$ cat src/rtl/mac_accumulator.sv
// mac_accumulator: sums KERNEL_SIZE products per window and hands the sum downstream via valid/ready.
// Define ACC_SATURATE_EN to clamp the accumulator on overflow instead of wrapping.
module mac_accumulator #(
  parameter int BIT_WIDTH   = 8,
  parameter int KERNEL_SIZE = 9,
  parameter int ACC_WIDTH   = 20
) (
  input  logic                   i_clk,
  input  logic                   i_rst_n,
  input  logic [2*BIT_WIDTH-1:0] i_product,
  input  logic                   i_product_valid,
  input  logic                   i_start,
  output logic                   o_in_ready,
  output logic [ACC_WIDTH-1:0]   o_sum,
  output logic                   o_sum_valid,
  input  logic                   i_sum_ready,
  output logic                   o_overflow,
  output logic                   o_drop
);
  localparam int CW = $clog2(KERNEL_SIZE + 1);
  typedef enum logic [1:0] {IDLE, ACCUM, HOLD} state_t;
  state_t state, state_nx;
  logic [ACC_WIDTH-1:0] acc, acc_nx, prod_x;
  logic [CW-1:0] cnt, cnt_nx;
  logic [ACC_WIDTH:0] sum;
  logic accept, ovf_nx, drop_nx;
  assign o_in_ready  = i_rst_n & ((state != HOLD) | i_sum_ready);
  assign accept      = i_product_valid & o_in_ready;
  assign prod_x      = ACC_WIDTH'(i_product);
  assign sum         = {1'b0, acc} + {1'b0, prod_x};
  assign o_sum       = acc;
  assign o_sum_valid = state == HOLD;
  always_comb begin
    state_nx = state;
    acc_nx   = acc;
    cnt_nx   = cnt;
    ovf_nx   = o_overflow;
    drop_nx  = 1'b0;
    if (accept & i_start) begin
      acc_nx   = prod_x;
      cnt_nx   = CW'(1);
      ovf_nx   = 1'b0;
      drop_nx  = state == ACCUM;
      state_nx = (KERNEL_SIZE == 1) ? HOLD : ACCUM;
    end else if (accept & (state == ACCUM)) begin
`ifdef ACC_SATURATE_EN
      acc_nx   = (o_overflow | sum[ACC_WIDTH]) ? '1 : sum[ACC_WIDTH-1:0];
`else
      acc_nx   = sum[ACC_WIDTH-1:0];
`endif
      ovf_nx   = o_overflow | sum[ACC_WIDTH];
      cnt_nx   = cnt + CW'(1);
      state_nx = (cnt == CW'(KERNEL_SIZE - 1)) ? HOLD : ACCUM;
    end else begin
      // only stray products in IDLE/HOLD reach here accepted
      drop_nx  = accept;
      state_nx = (state == HOLD & i_sum_ready) ? IDLE : state;
    end
  end
  always_ff @(posedge i_clk or negedge i_rst_n) begin
    if (!i_rst_n) begin
      state      <= IDLE;
      acc        <= '0;
      cnt        <= '0;
      o_overflow <= 1'b0;
      o_drop     <= 1'b0;
    end else begin
      state      <= state_nx;
      acc        <= acc_nx;
      cnt        <= cnt_nx;
      o_overflow <= ovf_nx;
      o_drop     <= drop_nx;
    end
  end
endmodule

$ cat config.mk
export PLATFORM = ihp-sg13g2
export DESIGN_NAME = mac_accumulator
export DESIGN_NICKNAME = d
export VERILOG_FILES = /design/src/rtl/mac_accumulator.sv
export SDC_FILE = /design/constraint.sdc
export NUM_CORES = 1
export LEC_CHECK = 0
export BUFFER_PORTS_ARGS = -buffer_cell sg13g2_buf_4
export CAP_MARGIN = 20
export CORE_ASPECT_RATIO = 0.8
export CORE_MARGIN = 20
export CORE_UTILIZATION = 60
export CTS_CLUSTER_DIAMETER = 30
export DETAILED_ROUTE_END_ITERATION = 10
export PLACE_DENSITY_LB_ADDON = 0.05
export SYNTH_ARGS = -nofsm -noshare
export SYNTH_HDL_FRONTEND = slang
export SYNTH_SLANG_ARGS = --single-unit
$ cat constraint.sdc
create_clock -name i_clk -period 4.92 [get_ports i_clk]
set_clock_uncertainty 0.15 [all_clocks]
set_input_delay 0.246 -clock i_clk [delete_from_list [all_inputs] [get_ports i_clk]]
set_output_delay 0.246 -clock i_clk [all_outputs]
set_load 0.05 [all_outputs]
==> results of run 1 <==
==> cells in the mapped netlist <==
master / number
nand2b_1: 3
xnor2_1: 10
nor2b_1: 3
buf_4: 2
or2_1: 4
a221oi_1: 4
nor2_1: 37
nand3b_1: 7
xor2_1: 6
inv_1: 14
nand3_1: 17
nor4_1: 8
nand2b_2: 1
a21oi_1: 22
nand4_1: 8
nand2_1: 18
dfrbpq_1: 28
o21ai_1: 38
buf_1: 10
buf_2: 2
inv_4: 1
mux2_1: 5
buf_8: 1
or4_1: 2
and2_1: 4
and3_2: 1
a21o_1: 11
and4_1: 2
nor3_2: 1
mux2_2: 1
a22oi_1: 19
nor3_1: 11
or3_1: 2
and3_1: 6
==> sequential cells by signal, summed over array words and instances, names as in the netlist <==
| name | count |
|---|---|
| cnt | 4 |
| o_drop | 1 |
| o_overflow | 1 |
| o_sum | 20 |
| state | 2 |
==> worst min-delay path by stage <==
stage / startpoint / to / depth (start not counted)
6_report: i_product[0] / o_sum[0]$_DFFE_PN0P_ / 3
5_1_grt: i_product_valid / o_drop$_DFF_PN0_ / 2
4_1_cts: i_product[0] / o_sum[0]$_DFFE_PN0P_ / 3
3_5_place_dp: o_overflow$_DFFE_PN0P_ / o_overflow$_DFFE_PN0P_ / 1
3_3_place_gp: o_overflow$_DFFE_PN0P_ / o_overflow$_DFFE_PN0P_ / 1
2_1_floorplan: cnt[1]$_DFFE_PN0P_ / cnt[1]$_DFFE_PN0P_ / 1
==> metal layers <==
layer	track usage, %	part of all wire, %	vias to the layer above
Metal3	13.1	46	106
Metal4	0.0647	4.9	2
Metal2	20.7	49	1071
Metal1	-	-	1263
Metal5	0	0.012	-
==> worst max-delay path: cells and delay by family, from the launching register on <==
family	cells	cell delay, ns
AO/OA/AOI/OAI	5	0.86
AND/OR/NAND/NOR	4	0.66
flip-flops	1	0.27
==> power by group <==
group / internal (mW) / switching [mW]
sequential: 0.405 / 0.0734
clock: 0.0377 / 0.0471
combinational: 0.208 / 0.302
total: 0.651 / 0.423
==> cell families (layout without fill, tap and decap cells) <==
group	Yosys count	after routing	share of synthesized area [%]
compound gates	94	94	22.9
xor+xnor	16	16	5.61
buf+inv	30	87	5.57
flops	28	28	33.1
mux	6	6	2.67
simple gates	135	135	30.1
==> area by class of cell <==
type	instances	share of cell area [%]
multi-input combinational	251	52.1
sequential	28	28.1
timing repair buffer	67	16.5
inverter	15	1.79
clock buffer	5	1.49
==> flow_summary.ini, run 1 <==
[finish]
area.sequential_sq_um = 1370
drive_gt1_share_pct = 14.8
final_cells = 366
final_util_pct = 77.3
final_common_cell = buf_4
multi_input_area_sq_um = 2540
final_cell_mix = buf_4 (49), o21ai_1 (38), nor2_1 (37), dfrbpq_1 (28), buf_1 (23)
final_cell_area_sq_um = 4880
diodes = 0
fillerInstances = 279
syn2layout_area_growth_pct = 17.7
nets = 389

[worst_hold_path]
hold_class = in -> reg

[timing]
worstMarginPinSlew_ns = 0.356
rsz0062_at_grt = no
drv_fanout = 0
slew_violations = 0
holdWs_ns = 0.0675
max_slew_margin_pct = 85.8
setup_viol = 0
setup_tns_ns = 0
period_minus_slack_ns = 2.07
hold_viol = 0
final.setup.worst_slack_ns = 2.85
post-route-period-util_pct = 42.1
timing.fmax_mhz = 483

[route]
drt-total-wl_mm = 8.66
routedLengthmetal2_mm = 4.27
route.vias.total = 2442
wl_per_cell_microns = 23.7
dr.pass1.iters = 4
via_per_inst = 6.67
dr.first_iter.drc_count = 204
metal3_length_mm = 3.97
wl_metal4_microns = 422
ant_nets = 0
drc = 0

[place]
gp_congestion = 0.514
io_buffers = 44
post_dp_cell_area_sq_um = 4800
place_ws_ns = 2.85
post-dp-hpwl_mm = 6.95
place_inst = 361

[floorplanning]
die_x_microns = 133
dieArea_sq_um = 15200
fp.dieH_microns = 114
start_util_pct = 65.7
fp-row-count = 18
nWellTaps = 0
io_pins = 45
core_sq_um = 6300

[worst_setup_path]
reg2regPathDepth = 9
crit_arrival_ns = 2.00
ff2ff_setup_slack_ns = 2.85
crit_end = o_overflow$_DFFE_PN0P_
startpoint_type = register
critPathCaptureType = register
worstPathCellList = nand3_1 > a221oi_1 > or3_1 > a221oi_1 > nand2b_2 > o21ai_1 > a21oi_1 > nor4_1 > a21o_1
crit_type = reg -> reg
crit_top_cell = a221oi_1
critPathMaxStageDelay_ns = 0.33
cp_max_fo = 8
startpoint = o_sum[10]$_DFFE_PN0P_
worstReg2RegEnd = o_overflow$_DFFE_PN0P_
required_ns = 4.85
cp_slowest_cell = a221oi_1
r2r_start = o_sum[10]$_DFFE_PN0P_

[power_and_ir_drop]
powerDensity_nw_per_um2 = 220
power_mw = 1.07
power.leakage_nw = 122
ir_worst_vdd_v = 0.00171

[yosys]
netlist_area_sq_um = 4140
synth_cell_types = 34
seq_area_frac_synth_pct = 33.1
synth_top_area_cell = dfrbpq_1
ys_ff_latch = 28
netlist_top_cells_area = dfrbpq_1 (33%), o21ai_1 (8.3%), nor2_1 (6.5%)
synth_nets = 330
yosysTopAreaCellShare_pct = 33.1
ys_warn_count = 1
avgSynthCellArea_sq_um = 13.4
syn_inst = 309

[clocking]
clock-sinks = 28
clk_pin_slew_ns = 0.05
cts-hold-fix-buffers = 0
cts_resized = 0
cts_made_buffers = 5
clock_path_buffers = 2
clkLatencyLatePin_ns = 0.20
cts_setup_buffers = 0
htree_levels = 2
clockRootBuffer = buf_4
tritoncts = built

[job]
maxCapViolCount = 0

[global_routing]
track_usage_pct = 8.18
grt_pass1_vias = 2327
grt_max_degree = 9
grt_pass1_wl_mm = 14.2
antenna_found_initial = 0
overflow = 0

[run_status]
status = complete, no violations
No activity file was read; power rests on OpenSTA's default activity.
==> inputs of run 2 (changes only) <==
Settings changed: ABC_AREA set to 1, CORE_UTILIZATION 60 to 50.
Clock period 4.92 ns to 1.9 ns, I/O delays scaled along.
==> flow_summary.ini, run 2 <==
[route]
routedLengthmetal2_mm = 3.90
ant_nets = 0
drt-total-wl_mm = 7.43
dr.first_iter.drc_count = 78
wl_per_cell_microns = 20.9
route.vias.total = 2004
via_per_inst = 5.65
drc = 0
dr.pass1.iters = 4
wl_metal4_microns = 95
metal3_length_mm = 3.44

[global_routing]
overflow = 0
grtUsagemetal3_pct = 11.5
track_usage_pct = 6.83
grt_pass1_wl_mm = 11.7
gr-max-usage-layer = Metal2
use_metal2_pct = 16.5
grtUsagemetal4_pct = 0
grt_max_degree = 9
antenna_found_initial = 0
grt_pass1_vias = 2018

[power_and_ir_drop]
ir_worst_vdd_v = 0.00588
powerDensity_nw_per_um2 = 534
power.leakage_nw = 136

[timing]
timing.fmax_mhz = 522
final.setup.worst_slack_ns = -0.0169
worstMarginPinSlew_ns = 0.228
drv_fanout = 0
setup_viol = 3
period_minus_slack_ns = 1.92
slew_violations = 0
max_slew_margin_pct = 90.9
post-route-period-util_pct = 101
rsz0062_at_grt = yes
holdWs_ns = 0.0420
hold_viol = 0

[yosys]
netlist_area_sq_um = 3420
yosysTopAreaCellShare_pct = 40.1
avgSynthCellArea_sq_um = 12.7
synth_top_area_cell = dfrbpq_1
ys_ff_latch = 28
synth_cell_types = 23
yosysMostFrequentCell = nand2_1
synth_nets = 290
syn_inst = 269
synth_top_flop_cell = dfrbpq_1
seq_area_frac_synth_pct = 40.1
ys_warn_count = 1
synth_commonest_cells = nand2_1 (58), inv_1 (35), dfrbpq_1 (28)
netlist_top_cells_area = dfrbpq_1 (40%), nand2_1 (12%), inv_1 (5.6%)

[clocking]
cts_made_buffers = 5
clockRootBuffer = buf_4
clock_path_buffers = 2
clock-sinks = 28
tritoncts = built
htree_levels = 2
clkLatencyLatePin_ns = 0.20
clk_pin_slew_ns = 0.05

[worst_setup_path]
crit_type = reg -> reg
critPathBufInv = 0
crit_top_cell = nand2_2
reg2regPathDepth = 20
r2r_start = o_sum[1]$_DFFE_PN0P_
cp_max_fo = 4
worstReg2RegEnd = o_sum[17]$_DFFE_PN0P_
startpoint_type = register
cp_slowest_cell = dfrbpq_2
critPathCaptureType = register
worstPathCellList = nor2_2 > o21ai_1 > nand2_1 > nand2_2 > nand2_2 > nand2_2 > nand2_2 > a21oi_2 > nand4_1 > nand2_2 > nand2_2 > nand2_2 > nand2_2 > nand2_2 > nand2_2 > nand2_2 > nand2_2 > nor2_2 > nor2_2 > nor2_2
startpoint = o_sum[1]$_DFFE_PN0P_
crit_arrival_ns = 1.85
ff2ff_setup_slack_ns = -0.02
critPathMaxStageDelay_ns = 0.22
cp_top_family = simple AND/OR/NAND/NOR gates
required_ns = 1.83

[floorplanning]
die_x_microns = 132
start_util_pct = 54.6
dieArea_sq_um = 15100
fp.dieH_microns = 114
core_sq_um = 6270
io_pins = 45
nWellTaps = 0
fp-row-count = 18

[run_status]
violations = setup timing
status = finished with violations

[finish]
drive_gt1_share_pct = 22.5
final_common_cell = nand2_1
nets = 378
syn2layout_area_growth_pct = 34.3
diodes = 0
final_cell_mix = nand2_1 (53), buf_4 (49), inv_1 (35), dfrbpq_1 (26), buf_1 (24)
largest_reg_flops = 20

[worst_hold_path]
min_from = i_start
hold_class = in -> reg
holdPathStages = 4
min_to = o_sum[8]$_DFFE_PN0P_

[place]
place_ws_ns = 0.0141
post-dp-hpwl_mm = 5.50
io_buffers = 44
gp_congestion = 0.509

[job]
maxCapViolCount = 0
## run 2: cell types whose count changed in the layout (fill, tap and decap cells not counted), sizes merged, moves of 10 or more
cell,before,now
nand2,18,72
inv,15,35
a21o,11,0
o21ai,38,20
nor3,12,2
dlygate4sd3,0,18
## run 2: final cells by class
type,instances,area (sq um)
Multi-Input combinational cell,201,1850
Inverter,35,191
Fill cell,315,1670
Timing Repair Buffer,86,1110
Clock buffer,5,72.6
Sequential cell,28,1380
## run 2: cells by family after synthesis
| group | count (synthesis) | synth area share, % |
|---|---|---|
| AO/OA/AOI/OAI | 51 | 14.6 |
| flip-flops | 28 | 40.1 |
| buffers and inverters | 40 | 6.63 |
| AND/OR/NAND/NOR | 139 | 34.0 |
| XOR/XNOR | 11 | 4.67 |
## run 2: how the worst max path moves through the flow
stage	to	cells past startpoint
3_3_place_gp	o_overflow$_DFFE_PN0P_	20
6_report	o_sum[17]$_DFFE_PN0P_	20
2_1_floorplan	o_sum[18]$_DFFE_PN0P_	20
3_5_place_dp	o_sum[19]$_DFFE_PN0P_	21
5_1_grt	o_sum[15]$_DFFE_PN0P_	19
4_1_cts	o_overflow$_DFFE_PN0P_	20
## run 2: report_power, final
group | switching, mW | internal (mW) | total, mW
Combinational | 0.656 | 0.441 | 1.10
Clock | 0.129 | 0.0977 | 0.226
Sequential | 0.110 | 1.02 | 1.13
## run 2: what timing repair did
action                                 CTS  global route
hold buffers                            18             0
setup buffers                            0            13
gates resized for setup                  0             8
endpoints found under the hold margin   17             0
setup endpoints to repair                0             9
## run 2: metal layers
metal / vias to the layer above / part of all wire [%]
Metal5: - / 0
Metal4: 0 / 1.3
Metal3: 24 / 46
Metal2: 915 / 52
Metal1: 1065 / -
## run 2: worst reg2reg max path, stage by stage, from the launching register on
cell      delay (ns)
dfrbpq_2        0.22
nor2_2          0.05
o21ai_1         0.16
nand2_1         0.11
nand2_2         0.06
nand2_2         0.06
nand2_2         0.05
nand2_2         0.06
a21oi_2         0.10
nand4_1         0.16
nand2_2         0.07
nand2_2         0.05
nand2_2         0.04
nand2_2         0.05
nand2_2         0.04
nand2_2         0.05
nand2_2         0.05
nand2_2         0.08
nor2_2          0.09
nor2_2          0.05
nor2_2          0.05
## run 2: stage by stage
stage	area [sq um]	TNS [ns]	std cells	utilization, %	power, mW
6_report	4600	-0.0342	355	73.3	2.45
5_1_grt	4600	-1.36	355	73.3	2.59
4_1_cts	4480	0	342	71.4	2.39
2_1_floorplan	3430	0	269	-	1.82
3_5_place_dp	4110	0	319	65.5	2.15
3_3_place_gp	4110	0	319	65.5	2.12
==> inputs of run 3 (changes only) <==
Settings changed: CELL_PAD_IN_SITES_DETAIL_PLACEMENT set to 0, CELL_PAD_IN_SITES_GLOBAL_PLACEMENT set to 1, CORE_UTILIZATION 50 to 38.
==> flow_summary.ini, run 3 (synthesis results as in run 2) <==
[global_routing]
overflow = 0
antenna_found_initial = 0
grt_pass1_wl_mm = 11.9
grt_pass1_vias = 2077
grt_max_degree = 9
track_usage_pct = 5.65

[floorplanning]
io_pins = 45
fp.dieH_microns = 125
die_x_microns = 146
start_util_pct = 40.8
nWellTaps = 0
dieArea_sq_um = 18200
fp-row-count = 21
core_sq_um = 8380

[route]
drc = 0
drt-total-wl_mm = 7.28
route.vias.total = 1853
ant_nets = 0
via_per_inst = 5.25
dr.pass1.iters = 4
wl_per_cell_microns = 20.6
dr.first_iter.drc_count = 67

[timing]
rsz0062_at_grt = yes
setup_viol = 0
worstMarginPinSlew_ns = 0.244
post-route-period-util_pct = 94.7
slew_violations = 0
hold_viol = 0
timing.fmax_mhz = 556
final.setup.worst_slack_ns = 0.101
max_slew_margin_pct = 90.3
period_minus_slack_ns = 1.80
drv_fanout = 0

[power_and_ir_drop]
switching_power_mw = 0.866
power_frac_clock_pct = 9.4
power.leakage_nw = 262
ir_worst_vdd_v = 0.00514
pwr-share-comb_pct = 44.2
power_frac_seq_pct = 46.4
p_int_mw = 1.55
powerDensity_nw_per_um2 = 529
switching_share_pct = 35.8

[finish]
final_util_pct = 54.6
nets = 376
fillerInstances = 513
drive_gt1_share_pct = 21.8
largest_reg_flops = 20
diodes = 0
final_cell_mix = nand2_1 (57), buf_4 (49), inv_1 (35), dfrbpq_1 (26)
syn2layout_area_growth_pct = 33.8
final_common_cell = nand2_1

[worst_setup_path]
required_ns = 1.82
cp_max_fo = 4
startpoint_type = input port
critPathCaptureType = register
crit_arrival_ns = 1.72
crit_type = in -> reg

[clocking]
cts_made_buffers = 5
clockRootBuffer = buf_4
clk_pin_slew_ns = 0.05
tritoncts = built
htree_levels = 2
clock-sinks = 28
clock_path_buffers = 2
clkLatencyLatePin_ns = 0.20

[place]
post-dp-hpwl_mm = 5.82
place_ws_ns = 0.0238
gp_congestion = 0.498
io_buffers = 44

[run_status]
status = complete, no violations

[job]
maxCapViolCount = 0

[worst_hold_path]
hold_class = in -> reg
## run 3: cell count changes in the layout (fill, tap and decap cells not counted), sizes merged
cell and change:
buf -3, dlygate4sd3 +1
## run 3: final timing paths
check	from	end	slack [ns]	depth (start not counted)
max in group asynchronous	i_rst_n	cnt[3]$_DFFE_PN0P_	0.82	4
max	i_product[3]	o_overflow$_DFFE_PN0P_	0.10	19
min reg2reg	o_overflow$_DFFE_PN0P_	o_overflow$_DFFE_PN0P_	0.16	2
max reg2reg	o_sum[0]$_DFFE_PN0P_	o_overflow$_DFFE_PN0P_	0.11	20
min	i_start	o_sum[15]$_DFFE_PN0P_	0.02	4
min in group asynchronous	i_rst_n	o_drop$_DFF_PN0_	0.31	2
## run 3: power groups by stage
stage	sequential [mW]	clock, mW	combinational, mW
after CTS	1.12	0.238	1.04
after global placement	1.13	0	1.01
after floorplan	1.34	0	0.477
after detailed placement	1.14	0	1.01
after global routing	1.14	0.258	1.18
final	1.12	0.226	1.07
## run 3: cell type report
| cell class | count | area (sq um) | share of cell area (%) |
|---|---|---|---|
| Multi-Input combinational cell | 201 | 1840 | 40.2 |
| Sequential cell | 28 | 1380 | 30.0 |
| Timing Repair Buffer | 84 | 1100 | 24.0 |
| Inverter | 35 | 191 | 4.16 |
| Clock buffer | 5 | 72.6 | 1.58 |
## run 3: worst max-delay path, cell delays in order
cell,delay (ns)
dlygate4sd3_1,0.35
buf_4,0.10
xor2_1,0.15
nand2_2,0.09
nand2_2,0.04
nand2_2,0.05
a21oi_2,0.08
nand4_1,0.16
nand2_2,0.07
nand2_2,0.05
nand2_2,0.04
nand2_2,0.05
nand2_2,0.04
nand2_2,0.05
nand2_2,0.05
nand2_2,0.08
nor2b_2,0.07
nand2_1,0.06
o21ai_1,0.04
## run 3: metrics by stage
step,setup TNS [ns],power (mW),hold WS [ns],std cells,instance area (sq um)
2_1_floorplan,0,1.82,0.0420,269,3430
3_3_place_gp,0,2.14,0.133,318,4100
3_5_place_dp,0,2.14,0.136,318,4100
4_1_cts,0,2.40,0.00601,342,4490
5_1_grt,-0.302,2.58,0.00905,353,4580
6_report,0,2.42,0.0155,353,4580
## run 3: per-layer routing
layer   GRT usage (%)  share of wire (%)  wire length (microns)
Metal2           12.6                 49                   3580
Metal3           10.3                 51                   3700
Metal4              0              0.069                      5
Metal5              0                  0                      0
## run 3: timing repair
action                                  in CTS  in global routing
gates resized for setup                      0                  5
hold endpoints to repair                    18                  0
setup buffers                                0                 11
endpoints found under the setup margin       0                  8
hold buffers                                19                  0
